$ cat src/rtl/box_slave_pkg.sv
// box_slave_pkg: shared widths, captured-slot layout and FSM encoding
// for the AXI3 write capture stage.
package box_slave_pkg;
    localparam int PDATA_WIDTH   = 32;
    localparam int PSTRB_WIDTH   = PDATA_WIDTH / 8;
    localparam int PLENGTH_WIDTH = 4;
    localparam int ID_WIDTH      = 4;
    localparam int ADDR_WIDTH    = 32;
    localparam int USER_WIDTH    = 4;
    localparam int MAX_BEATS     = 8;

    localparam logic [1:0] BRESP_OKAY   = 2'b00;
    localparam logic [1:0] BRESP_SLVERR = 2'b10;

    typedef struct packed {
        logic [ID_WIDTH-1:0]              awid;
        logic [ADDR_WIDTH-1:0]            awaddr;
        logic [PLENGTH_WIDTH-1:0]         awlen;
        logic [2:0]                       awsize;
        logic [1:0]                       awburst;
        logic [USER_WIDTH-1:0]            awuser;
        logic [MAX_BEATS*PDATA_WIDTH-1:0] data;
        logic [MAX_BEATS*PSTRB_WIDTH-1:0] strb;
    } spec_slot;

    typedef enum logic [1:0] {IDLE, DATA, HAND, RESP} box_slave_state_e;

    // Bursts that cannot fit the slot or use the reserved burst type
    function automatic logic aw_malformed(input logic [PLENGTH_WIDTH-1:0] len,
                                          input logic [1:0] burst);
        return (len > PLENGTH_WIDTH'(MAX_BEATS - 1)) || (burst == 2'b11);
    endfunction
endpackage

$ cat src/rtl/axi_if.sv
// axi_if: AXI3 write address and write data channels as seen by the capture slave.
interface axi_if;
    import box_slave_pkg::*;
    logic [ID_WIDTH-1:0]      awid;
    logic [ADDR_WIDTH-1:0]    awaddr;
    logic [PLENGTH_WIDTH-1:0] awlen;
    logic [2:0]               awsize;
    logic [1:0]               awburst;
    logic [USER_WIDTH-1:0]    awuser;
    logic                     awvalid;
    logic                     awready;
    logic [ID_WIDTH-1:0]      wid;
    logic [PDATA_WIDTH-1:0]   wdata;
    logic [PSTRB_WIDTH-1:0]   wstrb;
    logic                     wlast;
    logic                     wvalid;
    logic                     wready;

    modport slave_add  (input awid, awaddr, awlen, awsize, awburst, awuser, awvalid,
                        output awready);
    modport slave_data (input wid, wdata, wstrb, wlast, wvalid,
                        output wready);
endinterface

$ cat src/rtl/box_beat_packer.sv
// box_beat_packer: saturating beat counter and per-lane data/strobe capture
// that packs W beats into the slot vectors.
module box_beat_packer
    import box_slave_pkg::*;
(
    input  logic                             clk,
    input  logic                             rst_n,
    input  logic                             i_clear,
    input  logic                             i_beat,
    input  logic                             i_store,
    input  logic [PDATA_WIDTH-1:0]           i_wdata,
    input  logic [PSTRB_WIDTH-1:0]           i_wstrb,
    output logic [PLENGTH_WIDTH-1:0]         o_beat,
    output logic [MAX_BEATS*PDATA_WIDTH-1:0] o_data,
    output logic [MAX_BEATS*PSTRB_WIDTH-1:0] o_strb
);
    localparam logic [PLENGTH_WIDTH-1:0] SAT = PLENGTH_WIDTH'(MAX_BEATS);

    logic [PLENGTH_WIDTH-1:0] r_beat;

    always_ff @(posedge clk or negedge rst_n)
        if (!rst_n)
            r_beat <= '0;
        else if (i_clear)
            r_beat <= '0;
        else if (i_beat && r_beat != SAT)
            r_beat <= r_beat + 1'b1;

    assign o_beat = r_beat;

    // A saturated counter matches no lane, so overflow beats are dropped
    for (genvar l = 0; l < MAX_BEATS; l++) begin : g_lane
        logic [PDATA_WIDTH-1:0] r_data;
        logic [PSTRB_WIDTH-1:0] r_strb;
        always_ff @(posedge clk or negedge rst_n)
            if (!rst_n) begin
                r_data <= '0;
                r_strb <= '0;
            end else if (i_clear) begin
                r_data <= '0;
                r_strb <= '0;
            end else if (i_beat && i_store && r_beat == PLENGTH_WIDTH'(l)) begin
                r_data <= i_wdata;
                r_strb <= i_wstrb;
            end
        assign o_data[l*PDATA_WIDTH +: PDATA_WIDTH] = r_data;
        assign o_strb[l*PSTRB_WIDTH +: PSTRB_WIDTH] = r_strb;
    end
endmodule

$ cat src/rtl/box_slave.sv
// box_slave: captures one AXI3 write burst into a spec_slot, hands it downstream
// on tran_valid/tran_ready, then answers B; malformed bursts get SLVERR only.
module box_slave
    import box_slave_pkg::*;
#(
    parameter int WTIMEOUT = 255
)
(
    input  logic                clk,
    input  logic                rst_n,
    axi_if.slave_add            s_add,
    axi_if.slave_data           s_data,
    output logic [ID_WIDTH-1:0] bid,
    output logic [1:0]          bresp,
    output logic                bvalid,
    input  logic                bready,
    output logic                tran_valid,
    input  logic                tran_ready,
    output spec_slot            out_slot,
    output logic                ready_fall
);
    localparam int TW = 16;
    localparam logic [TW-1:0] TMO_LAST = TW'(WTIMEOUT - 1);

    box_slave_state_e          r_state;
    logic                      r_awready, r_wready, r_err;
    logic                      r_tran_valid, r_bvalid, r_ready_fall;
    logic [1:0]                r_bresp;
    logic [TW-1:0]             r_tmo;
    logic [ID_WIDTH-1:0]       r_awid;
    logic [ADDR_WIDTH-1:0]     r_awaddr;
    logic [PLENGTH_WIDTH-1:0]  r_awlen;
    logic [2:0]                r_awsize;
    logic [1:0]                r_awburst;
    logic [USER_WIDTH-1:0]     r_awuser;

    logic                             w_aw, w_beat, w_at_len, w_end, w_beat_err, w_tmo;
    logic [PLENGTH_WIDTH-1:0]         w_k;
    logic [MAX_BEATS*PDATA_WIDTH-1:0] w_data;
    logic [MAX_BEATS*PSTRB_WIDTH-1:0] w_strb;

    assign w_aw       = s_add.awvalid & r_awready;
    assign w_beat     = s_data.wvalid & r_wready;
    assign w_at_len   = (w_k == r_awlen);
    assign w_end      = w_beat & (s_data.wlast | w_at_len);
    // wlast must coincide exactly with beat awlen: early and late both flag
    assign w_beat_err = (s_data.wid != r_awid) | (s_data.wlast ^ w_at_len);
    assign w_tmo      = (WTIMEOUT != 0) && !w_beat && (r_tmo == TMO_LAST);

    box_beat_packer u_packer (
        .clk     (clk),
        .rst_n   (rst_n),
        .i_clear (w_aw),
        .i_beat  (w_beat),
        .i_store (!r_err),
        .i_wdata (s_data.wdata),
        .i_wstrb (s_data.wstrb),
        .o_beat  (w_k),
        .o_data  (w_data),
        .o_strb  (w_strb)
    );

    always_ff @(posedge clk or negedge rst_n)
        if (!rst_n) begin
            r_state      <= IDLE;
            r_awready    <= 1'b1;
            r_wready     <= 1'b0;
            r_err        <= 1'b0;
            r_tran_valid <= 1'b0;
            r_bvalid     <= 1'b0;
            r_bresp      <= BRESP_OKAY;
            r_ready_fall <= 1'b0;
            r_tmo        <= '0;
            r_awid       <= '0;
            r_awaddr     <= '0;
            r_awlen      <= '0;
            r_awsize     <= '0;
            r_awburst    <= '0;
            r_awuser     <= '0;
        end else begin
            r_ready_fall <= 1'b0;
            case (r_state)
                IDLE: if (w_aw) begin
                    r_awid    <= s_add.awid;
                    r_awaddr  <= s_add.awaddr;
                    r_awlen   <= s_add.awlen;
                    r_awsize  <= s_add.awsize;
                    r_awburst <= s_add.awburst;
                    r_awuser  <= s_add.awuser;
                    r_err     <= aw_malformed(s_add.awlen, s_add.awburst);
                    r_awready <= 1'b0;
                    r_wready  <= 1'b1;
                    r_tmo     <= '0;
                    r_state   <= DATA;
                end
                DATA: begin
                    r_tmo <= w_beat ? '0 : r_tmo + 1'b1;
                    if (w_beat)
                        r_err <= r_err | w_beat_err;
                    if (w_end || w_tmo) begin
                        r_wready <= 1'b0;
                        if (w_end && !(r_err | w_beat_err)) begin
                            r_tran_valid <= 1'b1;
                            r_state      <= HAND;
                        end else begin
                            r_err    <= 1'b1;
                            r_bvalid <= 1'b1;
                            r_bresp  <= BRESP_SLVERR;
                            r_state  <= RESP;
                        end
                    end
                end
                HAND: if (tran_ready) begin
                    r_tran_valid <= 1'b0;
                    r_ready_fall <= 1'b1;
                    r_bvalid     <= 1'b1;
                    r_bresp      <= BRESP_OKAY;
                    r_state      <= RESP;
                end
                RESP: if (bready) begin
                    r_bvalid  <= 1'b0;
                    r_awready <= 1'b1;
                    r_state   <= IDLE;
                end
                default: r_state <= IDLE;
            endcase
        end

    assign s_add.awready = r_awready;
    assign s_data.wready = r_wready;
    assign bid           = r_awid;
    assign bresp         = r_bresp;
    assign bvalid        = r_bvalid;
    assign tran_valid    = r_tran_valid;
    assign ready_fall    = r_ready_fall;
    assign out_slot      = '{awid: r_awid, awaddr: r_awaddr, awlen: r_awlen,
                             awsize: r_awsize, awburst: r_awburst, awuser: r_awuser,
                             data: w_data, strb: w_strb};
endmodule

$ cat src/flat_wrapper.sv
// flat-port wrapper written by rule: the top's interface ports become plain ports
module box_slave_flat import box_slave_pkg::*;
#(
    parameter int WTIMEOUT = 255
)
  (clk, rst_n, bid, bresp, bvalid, bready, tran_valid, tran_ready, out_slot, ready_fall, s_add_awid, s_add_awaddr, s_add_awlen, s_add_awsize, s_add_awburst, s_add_awuser, s_add_awvalid, s_add_awready, s_data_wid, s_data_wdata, s_data_wstrb, s_data_wlast, s_data_wvalid, s_data_wready);
  axi_if s_add_i ();
  axi_if s_data_i ();
  input  logic clk;
  input  logic rst_n;
  output logic [ID_WIDTH-1:0] bid;
  output logic [1:0] bresp;
  output logic bvalid;
  input  logic bready;
  output logic tran_valid;
  input  logic tran_ready;
  output spec_slot out_slot;
  output logic ready_fall;
  input wire logic [$bits(s_add_i.awid)-1:0] s_add_awid;
  input wire logic [$bits(s_add_i.awaddr)-1:0] s_add_awaddr;
  input wire logic [$bits(s_add_i.awlen)-1:0] s_add_awlen;
  input wire logic [$bits(s_add_i.awsize)-1:0] s_add_awsize;
  input wire logic [$bits(s_add_i.awburst)-1:0] s_add_awburst;
  input wire logic [$bits(s_add_i.awuser)-1:0] s_add_awuser;
  input wire logic [$bits(s_add_i.awvalid)-1:0] s_add_awvalid;
  output wire logic [$bits(s_add_i.awready)-1:0] s_add_awready;
  input wire logic [$bits(s_data_i.wid)-1:0] s_data_wid;
  input wire logic [$bits(s_data_i.wdata)-1:0] s_data_wdata;
  input wire logic [$bits(s_data_i.wstrb)-1:0] s_data_wstrb;
  input wire logic [$bits(s_data_i.wlast)-1:0] s_data_wlast;
  input wire logic [$bits(s_data_i.wvalid)-1:0] s_data_wvalid;
  output wire logic [$bits(s_data_i.wready)-1:0] s_data_wready;
  assign s_add_i.awid = s_add_awid;
  assign s_add_i.awaddr = s_add_awaddr;
  assign s_add_i.awlen = s_add_awlen;
  assign s_add_i.awsize = s_add_awsize;
  assign s_add_i.awburst = s_add_awburst;
  assign s_add_i.awuser = s_add_awuser;
  assign s_add_i.awvalid = s_add_awvalid;
  assign s_add_awready = s_add_i.awready;
  assign s_data_i.wid = s_data_wid;
  assign s_data_i.wdata = s_data_wdata;
  assign s_data_i.wstrb = s_data_wstrb;
  assign s_data_i.wlast = s_data_wlast;
  assign s_data_i.wvalid = s_data_wvalid;
  assign s_data_wready = s_data_i.wready;
  box_slave #(.WTIMEOUT(WTIMEOUT)) u_core (.clk(clk), .rst_n(rst_n), .s_add(s_add_i), .s_data(s_data_i), .bid(bid), .bresp(bresp), .bvalid(bvalid), .bready(bready), .tran_valid(tran_valid), .tran_ready(tran_ready), .out_slot(out_slot), .ready_fall(ready_fall));
endmodule
$ cat config.mk
export PLATFORM = asap7
export DESIGN_NAME = box_slave_flat
export DESIGN_NICKNAME = d
export VERILOG_FILES = /design/src/rtl/box_slave_pkg.sv /design/src/rtl/axi_if.sv /design/src/rtl/box_beat_packer.sv /design/src/rtl/box_slave.sv /design/src/flat_wrapper.sv
export SDC_FILE = /design/constraint.sdc
export NUM_CORES = 1
export LEC_CHECK = 0
export CAP_MARGIN = 15
export CORE_MARGIN = 0.75
export CORE_UTILIZATION = 46
export CORNER = TC
export DETAILED_ROUTE_END_ITERATION = 12
export DONT_BUFFER_PORTS = 1
export PLACE_DENSITY = 0.61
export SLEW_MARGIN = 20
export SYNTH_ARGS = -nofsm -noshare
export SYNTH_HDL_FRONTEND = slang
export SYNTH_HIERARCHICAL = 1
export SYNTH_MINIMUM_KEEP_SIZE = 0
export SYNTH_SLANG_ARGS = --single-unit
$ cat constraint.sdc
# times in ps, capacitances in fF
create_clock -name clk -period 390 [get_ports clk]
set_input_delay 78 -clock clk [delete_from_list [all_inputs] [get_ports clk]]
set_output_delay 78 -clock clk [all_outputs]
set_load 5 [all_outputs]
==> flow_summary.ini, run 1 <==
[sta]
drv_slew = 0
max_freq_mhz = 2690
rsz0062_at_grt = false
hold_violations = 0
fin_skew_ps = 9.70
max_slew_margin = 0.181
worstMarginPinSlew_ps = 262
tns_ps = 0
fin_crit_sh = 0.953
fin_crit_ps = 372
setup_viol = 0

[route]
num_vias = 18200
dr.first_iter.drc_count = 566
ant_nets = 0
firstDrtPassIters = 4
drc = 0
vias_per_cell = 7.85
wl_um = 6840
wire_per_inst_um = 2.94

[floorplan]
dieHeight_um = 25.2
die-width_um = 25.2
core_um2 = 556
die_area_um2 = 635
initial_core_util = 0.465
row_count = 87
ioPinCount = 444

[synth]
synth_flop_cell = DFFASRHQNx1
yosys_warnings = 34
avgSynthCellArea_um2 = 0.151
yosys.area.top_type_share = 0.537
yosysSeqAreaShare = 0.537
synth_comb_area_leader = compound AO/OA/AOI/OAI gates
synth-simple-area-share = 0.166
async_flop_share = 1.00
syn_area_um2 = 258
synth_top_cell_by_area = DFFASRHQNx1
synth_fa_ha_area_frac = 0
synth_cells = 1713
synth_compound_area_frac = 0.168
ys_seq_elements = 366
synthTopCellsByArea = DFFASRHQNx1, OAI21x1, OR3x1
synth_cell_types = 43
synth_xor_xnor_area_share = 0.00807

[global_routing]
grt_pass1_wl_um = 9880
grt_max_degree = 367
grt.m3_usage = 0.238
grt_pass1_vias = 15700
grtUsagem4 = 0.0462
grt-busiest-layer = M2
grt.overflow.total = 0
use_m2 = 0.293
grt_use_total = 0.125

[clock_network]
cts_resized = 0
cts_inserted_buffers = 21
cts_max_path_buffers = 3
clock_latency_ps = 94
cts_max_level = 1
cts_tree = built
cts_root_buf = BUFx8
cts.sinks = 366
path_clk_slew_ps = 17

[setup_path]
crit_chain = BUFx2 -> BUFx24 -> BUFx24 -> BUFx24
cp-start-kind = primary input
cp_slowest_cell = BUFx2
endpoint_kind = asynchronous set/reset pin
worstSetupPathType = in -> async
arrival_ps = 428
required_ps = 447
path_delay_family = buffers and inverters
crit_fanout = 142
max_stage_delay_ps = 72
path_common_cell = BUFx24
crit_buf_inv = 4

[final_layout]
multiInputGateArea_um2 = 88.5
final_nets = 2229
n_fill_cell = 2836
area_growth_pct = 11.2
regArea_um2 = 139
n_antenna_cell = 0
design_area_um2 = 287
drive_above_1_share = 0.143

[place]
dpl-instance-area_um2 = 270
io_buffer_count = 0
gp_congestion = 0.588
dp_hpwl_um = 4650

[power]
max-vdd-ir-drop_uv = 3850
power_density_nw_per_um2 = 9800
leakagePower_uw = 0.201

[run]
maxCapViolCount = 0

[min_path]
hold_path_class = in -> async

[run_status]
status = finished clean
-- power by group --
group / leakage [µW] / internal (µW) / switching, µW / total [µW]
Combinational: 0.135 / 326 / 690 / 1020
Clock: 0.0127 / 426 / 396 / 822
Sequential: 0.0534 / 867 / 109 / 977
Total: 0.201 / 1620 / 1190 / 2810
-- routing by layer --
| layer | wire length, µm | vias up |
|---|---|---|
| M1 | - | 5922 |
| M2 | 2430 | 10400 |
| M3 | 3180 | 1573 |
| M4 | 864 | 292 |
| M5 | 357 | 10 |
| M6 | 1 | 4 |
| M7 | 2 | - |
-- state kept, by name, indices dropped and copies added (netlist names), 3 cells and up --
signal	flops
u_core/u_packer/g_lane.r_strb	32
u_core/bid	4
u_core/u_packer/g_lane.r_data	256
u_core/r_awuser	4
u_core/u_packer/o_beat	4
u_core/r_awaddr	32
u_core/r_tmo	16
u_core/r_awsize	3
u_core/r_awlen	4
-- area by class of cell --
| class | count | area share |
|---|---|---|
| Tap cell | 174 | 0.0177 |
| Multi-Input combinational cell | 855 | 0.308 |
| Clock buffer | 33 | 0.0277 |
| Inverter | 368 | 0.0569 |
| Sequential cell | 366 | 0.483 |
| Timing Repair Buffer | 154 | 0.0489 |
| Clock inverter | 5 | 0.00168 |
| Tie cell | 367 | 0.0559 |
-- per-stage QoR --
stage | setup slack [ps] | hold slack (ps) | power [µW] | instances | util
floorplan | 64.5 | 51.3 | 1790 | 2077 | -
global placement | 65.6 | 57.8 | 1870 | 2180 | 0.486
detailed placement | 64.1 | 58.4 | 1870 | 2180 | 0.486
CTS | 55.4 | -38.0 | 2790 | 2317 | 0.514
global route | 36.0 | 4.68 | 2900 | 2322 | 0.517
finish | 18.3 | 7.55 | 2810 | 2322 | 0.517
-- cells in the final DEF, fill, tap and decap left out, drive strengths merged, types with 8 or more instances in the layout --
master and n:
OR3 303, NOR2 54, AND3 16, DFFASRHQN 366
OR4 13, AND2 8, BUF 187, OAI21 295
INV 373, NAND2 46, TIEHI 366, AO21 62
AND5 9, XOR2 10
-- logic make-up (layout without fill, tap and decap cells) --
| group | after synthesis | count (layout) |
|---|---|---|
| xor+xnor | 13 | 13 |
| other cells | 3 | 367 |
| flops | 366 | 366 |
| buf+inv | 489 | 560 |
| simple gates | 459 | 459 |
| compound gates | 383 | 383 |
-- final timing paths --
| check | startpoint | to | slack (ps) | cells after the start |
|---|---|---|---|---|
| setup / recovery | rst_n | u_core/s_add.awready | 18 | 4 |
| hold / removal | rst_n | u_core/u_packer/g_lane[4].r_data[22] | 8 | 1 |
| setup reg to reg | u_core/s_add.awready | u_core/u_packer/g_lane[7].r_data[24] | 51 | 6 |
| hold reg to reg | u_core/r_tmo[7] | u_core/r_tmo[7] | 58 | 1 |
| max in group clk | u_core/s_add.awready | u_core/u_packer/g_lane[7].r_data[24] | 51 | 6 |
| min in group clk | tran_ready | u_core/ready_fall | 9 | 3 |
-- worst reg2reg max path: cells and delay by family (launching register included) --
family	cells	stage delay, ps
compound gates	1	31
flops	1	70
buf+inv	3	98
simple gates	2	114
-- what timing repair did --
item,in CTS,in global routing
hold endpoints to repair,326,44
setup buffers,0,0
hold buffers,99,2
-- cells in the mapped netlist, types with 3 or more instances --
cell and instances:
AND5x2 5, AND3x1 15, XOR2x2 10, OR4x1 12, OR3x2 60, OR3x1 243
XNOR2x2 3, AND5x1 4, AND2x2 6, AOI21x1 6, AO31x2 3, INVx1 363
OAI21x1 295, BUFx6f 50, NOR2x1 54, BUFx4f 4, AND4x1 5, AO21x1 61
BUFx12f 9, NAND2x1 45, DFFASRHQNx1 366, BUFx2 45, BUFx3 13, OA21x2 5
OA211x2 7
Power figures use the tool's default switching activity.
==> run 2: changes to the inputs <==
Settings changed: GPL_TIMING_DRIVEN set to 0.
==> run 2 against run 1 <==
Compared with the run above: critical path depth is 5 higher; power is 0.29% higher; critical path type is now reg -> reg; clock power is 3.8% higher; die area stayed put; core utilization is 1.8 points higher; sequential power is 0.7% lower; critical endpoint is now u_core/u_packer/g_lane[5].r_data[29]; largest power group unchanged; design area is 3.5% higher; register-to-register slack worse by 35 ps.
==> flow_summary.ini, run 2 (synthesis gave the netlist of run 1 again) <==
[clock_network]
cts.sinks = 366
cts_inserted_buffers = 22
clock_latency_ps = 93
postCtsSetupBuffers = 0
cts_root_buf = BUFx8
cts_tree = built
cts_max_level = 1
cts_max_path_buffers = 3
path_clk_slew_ps = 18

[floorplan]
row_count = 87
die-width_um = 25.2
die_area_um2 = 635
core_um2 = 556
initial_core_util = 0.465
ioPinCount = 444
dieHeight_um = 25.2

[route]
dr.first_iter.drc_count = 421
num_vias = 18400
wl_um = 7050
wire_per_inst_um = 2.95
vias_per_cell = 7.69
drc = 0
ant_nets = 0
firstDrtPassIters = 4

[min_path]
hold_path_class = in -> reg
worstHoldStart = s_add_awlen[0]
min_path_cells = 2

[setup_path]
worstSetupEndpoint = u_core/u_packer/g_lane[5].r_data[29]
required_ps = 458
cp_slowest_cell = DFFASRHQNx1
crit_fanout = 10
endpoint_kind = flip-flop
regToRegSetupSlack_ps = 17
max_stage_delay_ps = 60
worstRegToRegCells = 9
r2r_end = u_core/u_packer/g_lane[5].r_data[29]
startpoint = u_core/s_data.wready
reg2reg_from = u_core/s_data.wready
arrival_ps = 441
crit_chain = INVx1 -> NAND2x1 -> INVx1 -> BUFx6f -> AND2x4 -> AND5x2 -> BUFx6f -> OR3x2 -> OAI21x1
cp-start-kind = flip-flop
worstSetupPathType = reg -> reg

[final_layout]
final_nets = 2293
n_antenna_cell = 0
drive_above_1_share = 0.168
largest_register_ffs = 256
regMostFlops = u_core/u_packer/g_lane.r_data
final_util = 0.535
final_cell_mix = DFFASRHQNx1, TIEHIx1, INVx1
area_growth_pct = 15.1
largestRegisters = u_core/u_packer/g_lane.r_data (256), u_core/r_awaddr (32), u_core/u_packer/g_lane.r_strb (32)

[sta]
drv_slew = 0
worstMarginPinSlew_ps = 150
fin_skew_ps = 7.76
tns_ps = 0
rsz0062_at_grt = false
max_slew_margin = 0.532
max_freq_mhz = 2680
setup_viol = 0
hold_violations = 0
fin_crit_ps = 373
fin_crit_sh = 0.957

[global_routing]
grt.overflow.total = 0
grt_pass1_wl_um = 10100
grt_max_degree = 244
grt_use_total = 0.129
grt_pass1_vias = 16200

[place]
io_buffer_count = 0
gp_congestion = 0.598
dp_hpwl_um = 5020

[power]
max-vdd-ir-drop_uv = 4260
leakagePower_uw = 0.226
power_density_nw_per_um2 = 9500

[run_status]
status = finished clean

[run]
maxCapViolCount = 0
run 2: final cells by class:
cell class	count	area (µm²)
buffer	121	14.5
clock buffer	30	8.08
clock inverter	10	0.816
fill	2889	258
inverter	368	16.3
multi-input combinational	855	88.5
sequential	366	139
tap	174	5.07
tie	367	16.1
timing repair buffer	96	9.05
run 2: how the worst min path moves through the flow:
stage | to | slack (ps)
2_1_floorplan | u_core/s_add.awready | 51
3_5_place_dp | u_core/r_tmo[7] | 58
5_1_grt | u_core/r_awlen[0] | 0.07
4_1_cts | u_core/r_awaddr[19] | 0.007
3_3_place_gp | u_core/r_tmo[7] | 58
6_report | u_core/r_awlen[0] | 4
run 2: where the power goes:
part           switching [µW]  internal, µW  total (µW)  leakage (µW)
registers                 102           867         970        0.0534
logic                     702           298        1000         0.159
clock network             408           445         853        0.0135
run 2: what timing repair did:
action / 4_1_cts / 5_1_grt
hold endpoints to repair: 296 / 76
setup endpoints to repair: 0 / 0
hold buffers: 57 / 34
run 2: worst max-delay path, delay by kind of cell (launching register included):
family | cells | cell delay, ps
buf+inv | 4 | 128
flops | 1 | 60
compound gates | 1 | 9
simple gates | 4 | 144
run 2: layer usage:
metal / track usage / vias up / wire (µm)
M2: 0.295 / 10500 / 2470
M3: 0.254 / 1528 / 3340
M1: - / 6051 / -
M7: 0 / - / 0
M5: 0.0299 / 4 / 289
M4: 0.0563 / 276 / 951
M6: 0 / 4 / 0
run 2: through the flow:
step	worst slack [ps]	total power, µW	instance area, µm²	hold slack, ps	instances
finish	16.6	2820	297	4.01	2387
global route	6.83	2900	297	0.0678	2387
CTS	20.5	2810	292	0.00683	2348
detailed placement	24.2	1930	279	57.9	2251
global placement	25.3	1920	279	57.8	2251
floorplan	64.5	1790	274	51.3	2077
==> run 3: changes to the inputs <==
Settings changed: ABC_AREA set to 1.
==> run 3 against run 2 <==
Compared with the run above: design area is 11% higher; worst setup slack improved by 0.34 ps; worst hold slack improved by 1.7 ps; via count rose by 2.9%; power fell by 10%; clock skew is 2.5 ps higher; sequential cell count did not move; largest power group is now sequential cells; critical path type unchanged; global-route usage shrank 0.41 points; fmax barely moved; die area is 12% higher.
==> flow_summary.ini, run 3 <==
[floorplan]
core_um2 = 624
ioPinCount = 444
die_area_um2 = 710
dieHeight_um = 26.6
row_count = 92
initial_core_util = 0.466
die-width_um = 26.6

[clock_network]
cts_inserted_buffers = 22
cts.sinks = 366
cts_tree = built
cts_max_path_buffers = 3
path_clk_slew_ps = 17
cts_max_level = 1
clock_latency_ps = 95
cts_root_buf = BUFx8

[synth]
synth_comb_area_leader = simple AND/OR/NAND/NOR gates
synth_flop_cell = DFFASRHQNx1
synth_fa_ha_area_frac = 0
synthMostInstantiatedCell = DFFASRHQNx1
avgSynthCellArea_um2 = 0.153
yosysSeqAreaShare = 0.477
yosys-top-cells-count = DFFASRHQNx1, INVx1, OAI21x1
synth_cells = 1903
async_flop_share = 1.00
synth_compound_area_frac = 0.152
ys_seq_elements = 366
yosys.area.top_type_share = 0.477
synth_xor_xnor_area_share = 0.00772
syn_area_um2 = 291
synthTopCellsByArea = DFFASRHQNx1, NAND3x1, OAI21x1
synth_top_cell_by_area = DFFASRHQNx1
synth_cell_types = 35
yosys_warnings = 34
synth-simple-area-share = 0.256

[run]
maxCapViolCount = 0

[run_status]
status = finished clean

[power]
power_density_nw_per_um2 = 7670
max-vdd-ir-drop_uv = 3110
leakagePower_uw = 0.221
totalPowerFinal_uw = 2540

[route]
vias_per_cell = 7.20
wl_m4_um = 923
wl_um = 7490
wire_per_inst_um = 2.86
dr.first_iter.drc_count = 331
ant_nets = 0
num_vias = 18900
wl_m2_um = 2670
firstDrtPassIters = 4
dr_wl_m3_um = 3680
drc = 0

[global_routing]
grt_pass1_wl_um = 10800
grt_pass1_vias = 17000
grt_use_total = 0.125
grt_max_degree = 190
grt.overflow.total = 0

[setup_path]
required_ps = 459
worstSetupPathType = reg -> reg
endpoint_kind = flip-flop
crit_fanout = 10
cp-start-kind = flip-flop
arrival_ps = 442

[sta]
setup_slack_ps = 16.9
tns_ps = 0
fin_crit_sh = 0.957
rsz0062_at_grt = false
fin_crit_ps = 373
timing.hold.ws_ps = 5.75
max_freq_mhz = 2680
worstMarginPinSlew_ps = 163
drv_slew = 0
fin_skew_ps = 10.2
max_slew_margin = 0.492
hold_violations = 0
setup_viol = 0

[final_layout]
design_area_um2 = 331
largest_register_ffs = 256
final_nets = 2472
largestRegisters = u_core/u_packer/g_lane.r_data (256), u_core/r_awaddr (32), u_core/u_packer/g_lane.r_strb (32)
final_cell_mix = DFFASRHQNx1, TIEHIx1, INVx1
drive_above_1_share = 0.178
n_antenna_cell = 0
regMostFlops = u_core/u_packer/g_lane.r_data
area_growth_pct = 13.8

[place]
io_buffer_count = 0
dpl-instance-area_um2 = 313
gp_congestion = 0.582
dp_hpwl_um = 5420
pre_cts_ws_ps = 4.82

[min_path]
hold_path_class = in -> reg
-- run 3: metrics by stage --
stage	util	cells
3_3_place_gp	0.503	2498
5_1_grt	0.531	2623
6_report	0.531	2623
2_1_floorplan	-	2267
4_1_cts	0.525	2602
3_5_place_dp	0.503	2498
-- run 3: area by class of cell --
| cell class | count | area, µm² |
|---|---|---|
| well taps | 231 | 6.74 |
| repair buffers | 85 | 8.37 |
| clock buffers | 29 | 7.87 |
| inverters | 379 | 17.0 |
| plain buffers | 161 | 14.1 |
| clock inverters | 11 | 1.21 |
| fillers | 3184 | 293 |
| tie cells | 367 | 16.1 |
| flip-flops and latches | 366 | 139 |
| multi-input cells | 994 | 121 |
-- run 3: where the power goes --
part           internal (µW)  switching, µW
Sequential               870           39.8
Clock                    437            420
Combinational            164            605
-- run 3: kinds of logic after synthesis --
kind of cell           after synthesis
AND/OR/NAND/NOR                    595
buffers and inverters              540
AO/OA/AOI/OAI                      385
flip-flops                         366
XOR/XNOR                            14
other                                3
-- run 3: worst paths after layout --
kind                       depth (start not counted)                                   end                                  from  slack (ps)
min                                                2                    u_core/r_awaddr[6]                       s_add_awaddr[6]           6
max                                               10  u_core/u_packer/g_lane[2].r_data[19]                  u_core/s_data.wready          17
max in group asynchronous                          4                  u_core/s_data.wready                                 rst_n         155
min reg2reg                                        1  u_core/u_packer/g_lane[5].r_data[30]  u_core/u_packer/g_lane[5].r_data[30]          56
max reg2reg                                       10  u_core/u_packer/g_lane[2].r_data[19]                  u_core/s_data.wready          17
min in group asynchronous                          2  u_core/u_packer/g_lane[6].r_data[30]                                 rst_n           6
-- run 3: critical path, stage by stage (launching register included) --
cell,delay [ps]
DFFASRHQNx1,75
INVx4,19
AND2x4,28
BUFx4f,26
NAND2x2,25
NOR2x1,19
BUFx6f,26
INVx2,14
OAI21x1,47
BUFx6f,44
OAI21x1,15
-- run 3: repair_timing --
action	4_1_cts	5_1_grt
setup endpoints to repair	0	30
setup buffers	0	6
hold buffers	64	10
hold endpoints to repair	218	41
-- run 3: per-layer routing --
metal / share of wire / up-vias / GRT usage
M7: 0 / - / 0
M4: 0.12 / 242 / 0.0540
M2: 0.36 / 11000 / 0.282
M3: 0.49 / 1209 / 0.257
M5: 0.029 / 0 / 0.0185
M1: - / 6475 / -
M6: 0 / 0 / 0
